--- config.mk ---
export PLATFORM = asap7
export DESIGN_NAME = fifo_rd_stream
export DESIGN_NICKNAME = d
export VERILOG_FILES = /design/src/rtl/fifo_rd_stream.sv
export SDC_FILE = /design/constraint.sdc
export NUM_CORES = 1
export LEC_CHECK = 0
export BUFFER_PORTS_ARGS = -buffer_cell BUFx2_ASAP7_75t_R
export CORE_ASPECT_RATIO = 0.5
export CORE_MARGIN = 1.2
export CORE_UTILIZATION = 52
export CORNER = WC
export CTS_CLUSTER_DIAMETER = 30
export DETAILED_ROUTE_END_ITERATION = 10
export GPL_TIMING_DRIVEN = 0
export PLACE_DENSITY = 0.83
export SYNTH_ARGS = -nofsm -noshare
export SYNTH_HDL_FRONTEND = slang
export SYNTH_SLANG_ARGS = --single-unit
--- constraint.sdc ---
# times in ps, capacitances in fF
create_clock -name rclk -period 460 [get_ports rclk]
set_clock_uncertainty 10 [all_clocks]
set_input_delay 23 -clock rclk [delete_from_list [all_inputs] [get_ports rclk]]
set_output_delay 23 -clock rclk [all_outputs]
set_load 2 [all_outputs]
--- src/rtl/fifo_rd_stream.sv ---
// fifo_rd_stream: drains an async FIFO read port into a valid/ready stream
// through a 2-entry skid buffer, counting delivered words.
module fifo_rd_stream #(
  parameter int DSIZE = 8,
  parameter int CNTW  = 16
) (
  input  logic             rclk,
  input  logic             rrst_n,
  input  logic [DSIZE-1:0] rdata,
  input  logic             rempty,
  output logic             rinc,
  input  logic             rd_en,
  input  logic             flush,
  output logic [DSIZE-1:0] m_data,
  output logic             m_valid,
  input  logic             m_ready,
  output logic [1:0]       occ,
  output logic [CNTW-1:0]  wcount
);
  logic [1:0]       occ_q, occ_d;
  logic [DSIZE-1:0] s0_q, s0_d, s1_q, s1_d;
  logic [CNTW-1:0]  wc_q, wc_d;
  logic             rdy_q, rdy_d;
  logic             pop, xfer;
  // rdy_q holds off popping until the first edge after reset release
  always_comb begin
    rdy_d = 1'b1;
    pop   = rdy_q & rd_en & ~rempty & ~flush & ~occ_q[1];
    xfer  = (occ_q != 2'd0) & m_ready & ~flush;
    occ_d = flush ? 2'd0 : occ_q + {1'b0, pop} - {1'b0, xfer};
    s0_d  = xfer ? (occ_q[1] ? s1_q : pop ? rdata : s0_q)
                 : (pop && occ_q == 2'd0) ? rdata : s0_q;
    s1_d  = (pop && !xfer && occ_q == 2'd1) ? rdata : s1_q;
    wc_d  = wc_q + CNTW'(xfer);
  end
  always_ff @(posedge rclk or negedge rrst_n) begin
    if (!rrst_n) begin
      occ_q <= '0;
      s0_q  <= '0;
      s1_q  <= '0;
      wc_q  <= '0;
      rdy_q <= 1'b0;
    end else begin
      occ_q <= occ_d;
      s0_q  <= s0_d;
      s1_q  <= s1_d;
      wc_q  <= wc_d;
      rdy_q <= rdy_d;
    end
  end
  assign rinc    = pop;
  assign m_valid = occ_q != 2'd0;
  assign m_data  = s0_q;
  assign occ     = occ_q;
  assign wcount  = wc_q;
endmodule

==> impl_metrics.xml, run 1 <==
<?xml version="1.0" encoding="UTF-8"?>
<metrics>
  <group name="die">
    <metric name="start_util" unit="%">55.11</metric>
    <metric name="floorplan.core_area" unit="um2">49.34</metric>
    <metric name="die_outline_area" unit="um2">94.86</metric>
    <metric name="die-height" unit="um">7.513</metric>
    <metric name="row_count" unit="">18</metric>
    <metric name="dieWidth" unit="um">12.63</metric>
    <metric name="io_pins" unit="">42</metric>
  </group>
  <group name="sta">
    <metric name="worst_pin_slew" unit="ps">143.1</metric>
    <metric name="maxSlewViolCount" unit="">0</metric>
    <metric name="grt_setup_unrepaired" unit="">false</metric>
    <metric name="hold-worst-slack" unit="ps">7.106</metric>
    <metric name="finalWorstPathRequiredPeriod" unit="ps">430.4</metric>
    <metric name="fin_setup_tns" unit="ps">0</metric>
    <metric name="post-route-worst-setup-slack" unit="ps">29.57</metric>
    <metric name="finalHoldViolations" unit="">0</metric>
    <metric name="timing.final.crit_share" unit="%">93.57</metric>
    <metric name="max_freq" unit="MHz">2323</metric>
    <metric name="finalSetupViolCount" unit="">0</metric>
    <metric name="timing.slew.headroom" unit="%">55.29</metric>
  </group>
  <group name="clock_network">
    <metric name="cts_root_buffer" unit="">BUFx2</metric>
    <metric name="cts_inserted_buffers" unit="">5</metric>
    <metric name="clk-insertion-delay-late" unit="ps">77</metric>
    <metric name="tritoncts" unit="">done</metric>
    <metric name="postCtsSetupBuffers" unit="">0</metric>
    <metric name="post_cts_resize_count" unit="">0</metric>
    <metric name="max-clock-path-buffers" unit="">2</metric>
    <metric name="clock_sink_count" unit="">35</metric>
    <metric name="htree_levels" unit="">2</metric>
    <metric name="cts_hold_buffers" unit="">23</metric>
    <metric name="clk_pin_slew_worst_paths" unit="ps">47</metric>
  </group>
  <group name="logic_synthesis">
    <metric name="postSynth.asyncResetShare" unit="%">100.0</metric>
    <metric name="yosys.cell_count.top_type" unit="">INVx1</metric>
    <metric name="average_cell_area_after_synthesis" unit="um2">0.1454</metric>
    <metric name="ys_types" unit="">25</metric>
    <metric name="synth_cells" unit="">187</metric>
    <metric name="synth_largest_area_cell" unit="">DFFASRHQNx1</metric>
    <metric name="synth.ff_latch_count" unit="">35</metric>
    <metric name="synth-main-ff-cell" unit="">DFFASRHQNx1</metric>
    <metric name="yosys.area.top_type_share" unit="%">48.79</metric>
    <metric name="warning_count_from_the_yosys_run" unit="">1</metric>
    <metric name="top_cells_by_count_synth" unit="">INVx1 (39), DFFASRHQNx1 (35), OA21x2 (26), OR4x1 (15), AOI21x1 (10)</metric>
    <metric name="ys_seq_area_share" unit="%">48.79</metric>
    <metric name="ys_top_cells_by_area" unit="">DFFASRHQNx1 (49%), OA21x2 (9.8%), INVx1 (6.3%)</metric>
    <metric name="syn-cell-area" unit="um2">27.19</metric>
  </group>
  <group name="critical_path">
    <metric name="cp-end-kind" unit="">register</metric>
    <metric name="largest_delay_contributor_family_on_the_critical_path" unit="">simple AND/OR/NAND/NOR gates</metric>
    <metric name="longest_individual_stage_delay_on_the_worst_path" unit="ps">121</metric>
    <metric name="critical_path_peak_fanout" unit="">10</metric>
    <metric name="timing.critical_path.required" unit="ps">500</metric>
    <metric name="crit_type" unit="">register to register</metric>
    <metric name="critPathBufInv" unit="">2</metric>
    <metric name="worstSetupStartpointType" unit="">register</metric>
    <metric name="arrival" unit="ps">470</metric>
    <metric name="critPathMostFrequentCell" unit="">BUFx3</metric>
    <metric name="cp_cell_sequence" unit="">OR2x2 -&gt; OR5x1 -&gt; BUFx3 -&gt; BUFx3 -&gt; NAND2x1 -&gt; OA21x2</metric>
    <metric name="critical-path-slowest-cell" unit="">DFFASRHQNx1</metric>
  </group>
  <group name="routing">
    <metric name="first_pass_iters" unit="">2</metric>
    <metric name="dr_total_vias" unit="">1961</metric>
    <metric name="postRouteAntennaNets" unit="">0</metric>
    <metric name="drt-initial-drc-count" unit="">39</metric>
    <metric name="post-route-drc-count" unit="">0</metric>
    <metric name="route.detailed.vias_per_inst" unit="">5.907</metric>
    <metric name="wl" unit="um">487</metric>
    <metric name="wl_per_cell" unit="um">1.467</metric>
  </group>
  <group name="pwr">
    <metric name="power_density" unit="mW/mm2">5169</metric>
    <metric name="p_leak" unit="nW">349.6</metric>
    <metric name="irDropWorstVdd" unit="uV">2707</metric>
  </group>
  <group name="placement">
    <metric name="post_dp_cell_area" unit="um2">32.76</metric>
    <metric name="hpwl" unit="um">366.3</metric>
    <metric name="buffer_ports.inserted" unit="">41</metric>
    <metric name="detailedPlace.worstSlack" unit="ps">39.34</metric>
    <metric name="place_congestion" unit="">0.5420</metric>
  </group>
  <group name="outcome">
    <metric name="outcome" unit="">completed</metric>
  </group>
  <group name="global_route">
    <metric name="pin_count_of_the_biggest_net_entering_global_routing" unit="">21</metric>
    <metric name="grt_pass1_vias" unit="">1957</metric>
    <metric name="global_route_wire_length_before_repair" unit="um">851</metric>
    <metric name="grt-ovfl-total" unit="">0</metric>
    <metric name="grt_usage" unit="%">6.807</metric>
  </group>
  <group name="layout">
    <metric name="postLayoutCellArea" unit="um2">35.37</metric>
    <metric name="antennaDiodeCount" unit="">0</metric>
    <metric name="synthToLayoutAreaGrowth" unit="%">30.08</metric>
    <metric name="design.final.nets" unit="">309</metric>
    <metric name="fraction_of_layout_instances_using_a_drive_strength_above_1" unit="%">43.24</metric>
  </group>
  <group name="job">
    <metric name="drv.max_cap_violation_count" unit="">0</metric>
  </group>
  <group name="min_path">
    <metric name="hold_crit_class" unit="">primary input to asynchronous set/reset pin</metric>
  </group>
</metrics>
-- layer usage --
layer  track usage, %  wire length (um)
M7                  0                 0
M6                  0                 0
M5              2.906                28
M4              2.300                38
M3              13.25               229
M2              14.93               190
-- kinds of logic after synthesis --
family	after synthesis	share of synthesized area (%)
AOI/OAI and AO/OA	41	16.46
xor gates and xnor gates	14	8.525
buffers and inverters	47	8.794
DFF	35	48.79
other	1	0.1609
and+or+nand+nor	49	17.27
-- where the power goes --
group,leakage (nW),switching (mW),internal (mW)
clock,12.3,0.0223,0.0217
combinational,248,0.0266,0.0283
sequential,89.6,0.00972,0.0740
-- area by class of cell --
type                       instances  area [um2]
inverter                          40       1.764
multi-input combinational        104       11.49
clock buffer                       8      0.7873
fill                             280       13.97
sequential                        35       13.27
buffer                             7      0.6269
tie                               36       1.575
tap                               36       1.050
timing repair buffer              66       4.811
-- per-stage QoR --
stage               std cells  util, %  total power, mW
floorplan                 222        -           0.1207
global placement          299    66.40           0.1378
detailed placement        299    66.40           0.1386
CTS                       330    71.39           0.1836
global route              332    71.69           0.1901
finish                    332    71.69           0.1828
-- cells in the final DEF, fill, tap and decap left out --
master / Yosys / layout
TIEHIx1: 1 / 36
INVx1: 39 / 39
AO21x1: 1 / 1
BUFx6f: 1 / 1
BUFx3: 3 / 3
OAI21x1: 3 / 3
AND5x1: 1 / 1
AND3x1: 2 / 2
BUFx2: 3 / 75
OR3x1: 8 / 8
OR2x2: 3 / 3
OA31x2: 1 / 1
NOR2x1: 2 / 2
OR4x1: 15 / 15
OR2x4: 1 / 1
OR5x2: 1 / 1
XNOR2x1: 5 / 5
AOI21x1: 10 / 10
AND2x2: 5 / 5
NAND2x1: 8 / 8
XNOR2x2: 9 / 9
INVx2: 1 / 1
BUFx8: 0 / 2
OA21x2: 26 / 26
DFFASRHQNx1: 35 / 35
OR5x1: 3 / 3
-- worst reg2reg max path: stages, from the launching register on --
cell and delay [ps]:
DFFASRHQNx1 121, OR2x2 51, OR5x1 73, BUFx3 45
BUFx3 49, NAND2x1 21, OA21x2 34
-- path summary, 6_finish.rpt --
check | from | cells after the start | endpoint | slack [ps]
max in group asynchronous | rrst_n | 5 | occ[0]$_DFF_PN0_ | 293
setup / recovery | occ[0]$_DFF_PN0_ | 6 | s1_q[6]$_DFFE_PN0P_ | 30
hold reg to reg | m_data[3]$_DFFE_PN0P_ | 2 | m_data[3]$_DFFE_PN0P_ | 91
setup reg to reg | occ[0]$_DFF_PN0_ | 6 | s1_q[6]$_DFFE_PN0P_ | 30
hold / removal | rrst_n | 4 | m_data[4]$_DFFE_PN0P_ | 7
min in group rclk | rdata[7] | 5 | m_data[7]$_DFFE_PN0P_ | 9
-- registers in the layout, indices dropped and copies added (netlist names) --
name	cells
rdy_q	1
occ	2
wcount	16
s1_q	8
m_data	8
Power figures use the tool's default switching activity.
==> run 2: changes to the inputs <==
==> constraint.sdc (replaced) <==
# times in ps, capacitances in fF
create_clock -name rclk -period 460 [get_ports rclk]
set_clock_uncertainty 10 [all_clocks]
set_input_delay 92 -clock rclk [delete_from_list [all_inputs] [get_ports rclk]]
set_output_delay 92 -clock rclk [all_outputs]
set_load 2 [all_outputs]
==> impl_metrics.xml, run 2 (same netlist as run 1, synthesis figures left out) <==
<?xml version="1.0" encoding="UTF-8"?>
<metrics>
  <group name="outcome">
    <metric name="outcome" unit="">completed</metric>
  </group>
  <group name="layout">
    <metric name="synthToLayoutAreaGrowth" unit="%">23.64</metric>
    <metric name="layoutNonFillerInstCount" unit="">308</metric>
    <metric name="mostFrequentLayoutCell" unit="">BUFx2</metric>
    <metric name="utilization" unit="%">68.14</metric>
    <metric name="mostFrequentLayoutCells" unit="">BUFx2 (51), INVx1 (39), TIEHIx1 (36)</metric>
    <metric name="largest_register_ffs" unit="">16</metric>
    <metric name="fraction_of_layout_instances_using_a_drive_strength_above_1" unit="%">38.24</metric>
    <metric name="antennaDiodeCount" unit="">0</metric>
    <metric name="design.final.nets" unit="">285</metric>
  </group>
  <group name="routing">
    <metric name="post-route-drc-count" unit="">0</metric>
    <metric name="postRouteAntennaNets" unit="">0</metric>
    <metric name="wl_per_cell" unit="um">1.532</metric>
    <metric name="drt-initial-drc-count" unit="">21</metric>
    <metric name="route.detailed.vias_per_inst" unit="">6.097</metric>
    <metric name="wl" unit="um">472</metric>
    <metric name="first_pass_iters" unit="">2</metric>
    <metric name="dr_total_vias" unit="">1878</metric>
  </group>
  <group name="sta">
    <metric name="finalHoldViolations" unit="">0</metric>
    <metric name="timing.slew.headroom" unit="%">25.99</metric>
    <metric name="post-route-worst-setup-slack" unit="ps">16.93</metric>
    <metric name="max_freq" unit="MHz">2257</metric>
    <metric name="hold-worst-slack" unit="ps">33.68</metric>
    <metric name="grt_setup_unrepaired" unit="">false</metric>
    <metric name="finalWorstPathRequiredPeriod" unit="ps">443.1</metric>
    <metric name="maxSlewViolCount" unit="">0</metric>
    <metric name="finalSetupViolCount" unit="">0</metric>
    <metric name="fin_setup_tns" unit="ps">0</metric>
    <metric name="worst_pin_slew" unit="ps">236.8</metric>
    <metric name="timing.final.crit_share" unit="%">96.32</metric>
  </group>
  <group name="critical_path">
    <metric name="timing.critical_path.required" unit="ps">358</metric>
    <metric name="cp-end-kind" unit="">output port</metric>
    <metric name="critical_path_peak_fanout" unit="">10</metric>
    <metric name="critical_path.reg2reg.startpoint" unit="">occ[0]$_DFF_PN0_</metric>
    <metric name="crit_type" unit="">register to output port</metric>
    <metric name="arrival" unit="ps">341</metric>
    <metric name="worst_r2r_endpoint" unit="">s1_q[6]$_DFFE_PN0P_</metric>
    <metric name="r2r.worst_path.cells" unit="">6</metric>
    <metric name="r2r_slack" unit="ps">29</metric>
    <metric name="critical_path.startpoint" unit="">occ[1]$_DFF_PN0_</metric>
    <metric name="worstSetupStartpointType" unit="">register</metric>
  </group>
  <group name="pwr">
    <metric name="irDropWorstVdd" unit="uV">2662</metric>
    <metric name="sw_frac_of_total" unit="%">32.05</metric>
    <metric name="power_density" unit="mW/mm2">5354</metric>
    <metric name="power_frac_clock" unit="%">24.3</metric>
    <metric name="p_seq_share" unit="%">46.6</metric>
    <metric name="p_int" unit="mW">0.1220</metric>
    <metric name="power.switching" unit="mW">0.05770</metric>
    <metric name="p_leak" unit="nW">325.3</metric>
    <metric name="power.combinational.fraction" unit="%">29.1</metric>
  </group>
  <group name="placement">
    <metric name="place_congestion" unit="">0.5420</metric>
    <metric name="place.detailed.instances" unit="">299</metric>
    <metric name="detailedPlace.worstSlack" unit="ps">24.42</metric>
    <metric name="hpwl" unit="um">366.3</metric>
    <metric name="buffer_ports.inserted" unit="">41</metric>
  </group>
  <group name="job">
    <metric name="drv.max_cap_violation_count" unit="">0</metric>
  </group>
  <group name="clock_network">
    <metric name="cts_inserted_buffers" unit="">5</metric>
    <metric name="clk-insertion-delay-late" unit="ps">76</metric>
    <metric name="max-clock-path-buffers" unit="">2</metric>
    <metric name="cts_hold_buffers" unit="">0</metric>
    <metric name="htree_levels" unit="">2</metric>
    <metric name="cts_root_buffer" unit="">BUFx2</metric>
    <metric name="tritoncts" unit="">done</metric>
    <metric name="clock_sink_count" unit="">35</metric>
    <metric name="clk_pin_slew_worst_paths" unit="ps">47</metric>
  </group>
  <group name="min_path">
    <metric name="hold_crit_class" unit="">primary input to register</metric>
    <metric name="worst_hold_path.num_cells" unit="">2</metric>
    <metric name="hold-path-endpoint" unit="">s1_q[4]$_DFFE_PN0P_</metric>
    <metric name="hold_start" unit="">rdata[4]</metric>
  </group>
  <group name="global_route">
    <metric name="grt-ovfl-total" unit="">0</metric>
    <metric name="grt_usage" unit="%">6.542</metric>
    <metric name="global_route_wire_length_before_repair" unit="um">819</metric>
    <metric name="grt_pass1_vias" unit="">1870</metric>
    <metric name="pin_count_of_the_biggest_net_entering_global_routing" unit="">36</metric>
  </group>
  <group name="die">
    <metric name="io_pins" unit="">42</metric>
    <metric name="die_outline_area" unit="um2">94.86</metric>
    <metric name="start_util" unit="%">55.11</metric>
    <metric name="row_count" unit="">18</metric>
    <metric name="floorplan.core_area" unit="um2">49.34</metric>
    <metric name="die-height" unit="um">7.513</metric>
    <metric name="dieWidth" unit="um">12.63</metric>
  </group>
</metrics>
-- run 2: worst max-delay path by stage --
stage,depth (start not counted),to,slack [ps]
finish,3,rinc,17
global route,3,rinc,1
CTS,3,rinc,14
detailed placement,7,s1_q[6]$_DFFE_PN0P_,24
global placement,7,s1_q[6]$_DFFE_PN0P_,27
floorplan,5,wcount[7]$_DFF_PN0_,55
-- run 2: routing by layer --
metal  vias up  wire length [um]  track usage [%]
M1         732                 -                -
M2        1014               190            14.29
M3          98               218            12.60
M4          34                38            2.546
M5           0                25            2.686
M6           0                 0                0
M7           -                 0                0
-- run 2: critical path: stages, from the launching register on --
cell and delay [ps]:
DFFASRHQNx1 95, BUFx2 52, AND5x1 77, BUFx2 41
-- run 2: power groups by stage --
stage | logic, mW | clock network [mW] | registers [mW]
final | 0.0524 | 0.0438 | 0.0838
after global routing | 0.0560 | 0.0468 | 0.0847
after CTS | 0.0531 | 0.0443 | 0.0837
after detailed placement | 0.0530 | 0 | 0.0856
after global placement | 0.0526 | 0 | 0.0852
after floorplan | 0.0365 | 0 | 0.0842
-- run 2: repair_timing --
action | CTS | global route
hold endpoints to repair | 0 | 0
setup endpoints to repair | 1 | 0
resized for setup | 0 | 0
setup buffers | 1 | 0
-- run 2: stage by stage --
| stage | power (mW) | area [um2] |
|---|---|---|
| after floorplan | 0.1207 | 28.72 |
| after global placement | 0.1378 | 32.76 |
| after detailed placement | 0.1386 | 32.76 |
| after CTS | 0.1811 | 33.62 |
| after global routing | 0.1874 | 33.62 |
| final | 0.1800 | 33.62 |
-- run 2: layout make-up --
type | count | area, um2
timing repair buffer | 42 | 3.062
sequential | 35 | 13.27
tie | 36 | 1.575
fill | 280 | 15.72
clock buffer | 8 | 0.7873
tap | 36 | 1.050
buffer | 7 | 0.6269
multi-input combinational | 104 | 11.49
inverter | 40 | 1.764
==> run 3: changes to the inputs <==
- RECOVER_POWER: default -> 25
- clock period: 460 -> 560 ps (I/O delays scaled with it)
==> impl_metrics.xml, run 3 (same netlist as run 1, synthesis figures left out) <==
<?xml version="1.0" encoding="UTF-8"?>
<metrics>
  <group name="sta">
    <metric name="post-route-worst-setup-slack" unit="ps">77.26</metric>
    <metric name="worst_pin_slew" unit="ps">237.3</metric>
    <metric name="timing.final.crit_share" unit="%">86.20</metric>
    <metric name="finalWorstPathRequiredPeriod" unit="ps">482.7</metric>
    <metric name="finalSetupViolCount" unit="">0</metric>
    <metric name="maxSlewViolCount" unit="">0</metric>
    <metric name="grt_setup_unrepaired" unit="">false</metric>
    <metric name="timing.slew.headroom" unit="%">25.83</metric>
    <metric name="fin_setup_tns" unit="ps">0</metric>
    <metric name="finalHoldViolations" unit="">0</metric>
    <metric name="max_freq" unit="MHz">2072</metric>
  </group>
  <group name="min_path">
    <metric name="worst_hold_path.num_cells" unit="">2</metric>
    <metric name="hold_crit_class" unit="">primary input to register</metric>
    <metric name="hold_start" unit="">rdata[0]</metric>
    <metric name="hold-path-endpoint" unit="">s1_q[0]$_DFFE_PN0P_</metric>
  </group>
  <group name="layout">
    <metric name="postLayoutCellArea" unit="um2">33.55</metric>
    <metric name="largest_register_ffs" unit="">16</metric>
    <metric name="synthToLayoutAreaGrowth" unit="%">23.38</metric>
    <metric name="mostFrequentLayoutCell" unit="">BUFx2</metric>
    <metric name="fraction_of_layout_instances_using_a_drive_strength_above_1" unit="%">38.01</metric>
    <metric name="design.final.nets" unit="">284</metric>
    <metric name="mostFrequentLayoutCells" unit="">BUFx2 (50), INVx1 (39), TIEHIx1 (36)</metric>
    <metric name="antennaDiodeCount" unit="">0</metric>
  </group>
  <group name="pwr">
    <metric name="irDropWorstVdd" unit="uV">2186</metric>
    <metric name="p_leak" unit="nW">323.7</metric>
    <metric name="power_density" unit="mW/mm2">4407</metric>
  </group>
  <group name="die">
    <metric name="dieWidth" unit="um">12.63</metric>
    <metric name="floorplan.core_area" unit="um2">49.34</metric>
    <metric name="die_outline_area" unit="um2">94.86</metric>
    <metric name="io_pins" unit="">42</metric>
    <metric name="row_count" unit="">18</metric>
    <metric name="start_util" unit="%">55.11</metric>
    <metric name="die-height" unit="um">7.513</metric>
  </group>
  <group name="clock_network">
    <metric name="cts_inserted_buffers" unit="">5</metric>
    <metric name="cts_root_buffer" unit="">BUFx2</metric>
    <metric name="tritoncts" unit="">done</metric>
    <metric name="clk-insertion-delay-late" unit="ps">76</metric>
    <metric name="cts_hold_buffers" unit="">0</metric>
    <metric name="htree_levels" unit="">2</metric>
    <metric name="clk_pin_slew_worst_paths" unit="ps">47</metric>
    <metric name="max-clock-path-buffers" unit="">2</metric>
    <metric name="clock_sink_count" unit="">35</metric>
    <metric name="post_cts_resize_count" unit="">0</metric>
    <metric name="postCtsSetupBuffers" unit="">0</metric>
  </group>
  <group name="critical_path">
    <metric name="cp-end-kind" unit="">output port</metric>
    <metric name="worst_r2r_endpoint" unit="">s1_q[6]$_DFFE_PN0P_</metric>
    <metric name="arrival" unit="ps">361</metric>
    <metric name="timing.critical_path.required" unit="ps">438</metric>
    <metric name="r2r_slack" unit="ps">130</metric>
    <metric name="r2r.worst_path.cells" unit="">6</metric>
    <metric name="critical_path_peak_fanout" unit="">10</metric>
    <metric name="worstSetupStartpointType" unit="">register</metric>
    <metric name="critical_path.reg2reg.startpoint" unit="">occ[0]$_DFF_PN0_</metric>
    <metric name="crit_type" unit="">register to output port</metric>
  </group>
  <group name="routing">
    <metric name="route.detailed.vias_per_inst" unit="">6.062</metric>
    <metric name="drt-initial-drc-count" unit="">23</metric>
    <metric name="first_pass_iters" unit="">2</metric>
    <metric name="postRouteAntennaNets" unit="">0</metric>
    <metric name="dr_total_vias" unit="">1861</metric>
    <metric name="wl" unit="um">472</metric>
    <metric name="post-route-drc-count" unit="">0</metric>
    <metric name="wl_per_cell" unit="um">1.537</metric>
  </group>
  <group name="placement">
    <metric name="place_congestion" unit="">0.5420</metric>
    <metric name="buffer_ports.inserted" unit="">41</metric>
    <metric name="detailedPlace.worstSlack" unit="ps">104.4</metric>
    <metric name="post_dp_cell_area" unit="um2">32.76</metric>
    <metric name="hpwl" unit="um">366.3</metric>
  </group>
  <group name="global_route">
    <metric name="pin_count_of_the_biggest_net_entering_global_routing" unit="">36</metric>
    <metric name="grt_usage" unit="%">6.535</metric>
    <metric name="global_route_wire_length_before_repair" unit="um">818</metric>
    <metric name="grt_pass1_vias" unit="">1869</metric>
    <metric name="grt-ovfl-total" unit="">0</metric>
  </group>
  <group name="job">
    <metric name="drv.max_cap_violation_count" unit="">0</metric>
  </group>
  <group name="outcome">
    <metric name="outcome" unit="">completed</metric>
  </group>
</metrics>
run 3: cell types whose count changed in the layout (fill, tap and decap cells not counted):
| cell | delta |
|---|---|
| BUFx2 | -1 |
run 3: where the power goes:
part           switching (mW)  internal (mW)  total (mW)
combinational          0.0213         0.0216      0.0431
clock                  0.0180         0.0178      0.0359
sequential            0.00797         0.0608      0.0689
total                  0.0473          0.100       0.148
run 3: final cells by class:
| class | count | area (um2) |
|---|---|---|
| tie | 36 | 1.575 |
| timing repair buffer | 41 | 2.989 |
| clock buffer | 8 | 0.7873 |
| inverter | 40 | 1.764 |
| fill | 283 | 15.79 |
| buffer | 7 | 0.6269 |
| multi-input combinational | 104 | 11.49 |
| sequential | 35 | 13.27 |
| tap | 36 | 1.050 |
run 3: how the worst max path moves through the flow:
stage | from | cells past startpoint | slack (ps) | endpoint
finish | occ[1]$_DFF_PN0_ | 3 | 77 | rinc
global placement | flush | 7 | 107 | s1_q[6]$_DFFE_PN0P_
floorplan | wcount[3]$_DFF_PN0_ | 5 | 155 | wcount[7]$_DFF_PN0_
detailed placement | flush | 7 | 104 | s1_q[6]$_DFFE_PN0P_
global route | occ[1]$_DFF_PN0_ | 3 | 62 | rinc
CTS | occ[1]$_DFF_PN0_ | 3 | 76 | rinc
run 3: per-stage QoR:
step | total power, mW | std cells | utilization, % | hold slack (ps)
floorplan | 0.09919 | 222 | - | 73.75
CTS | 0.1489 | 307 | 68.00 | 52.13
finish | 0.1479 | 307 | 68.00 | 53.82
detailed placement | 0.1139 | 299 | 66.40 | 91.12
global placement | 0.1133 | 299 | 66.40 | 91.79
global route | 0.1540 | 307 | 68.00 | 44.82
run 3: worst max-delay path: stages (launching register included):
cell         delay, ps
DFFASRHQNx1        108
BUFx2               58
AND5x1              77
BUFx2               41
run 3: metal layers:
| metal | routed length [um] | track usage, % |
|---|---|---|
| M5 | 25 | 2.686 |
| M4 | 37 | 2.546 |
| M6 | 0 | 0 |
| M7 | 0 | 0 |
| M2 | 190 | 14.29 |
| M3 | 219 | 12.57 |
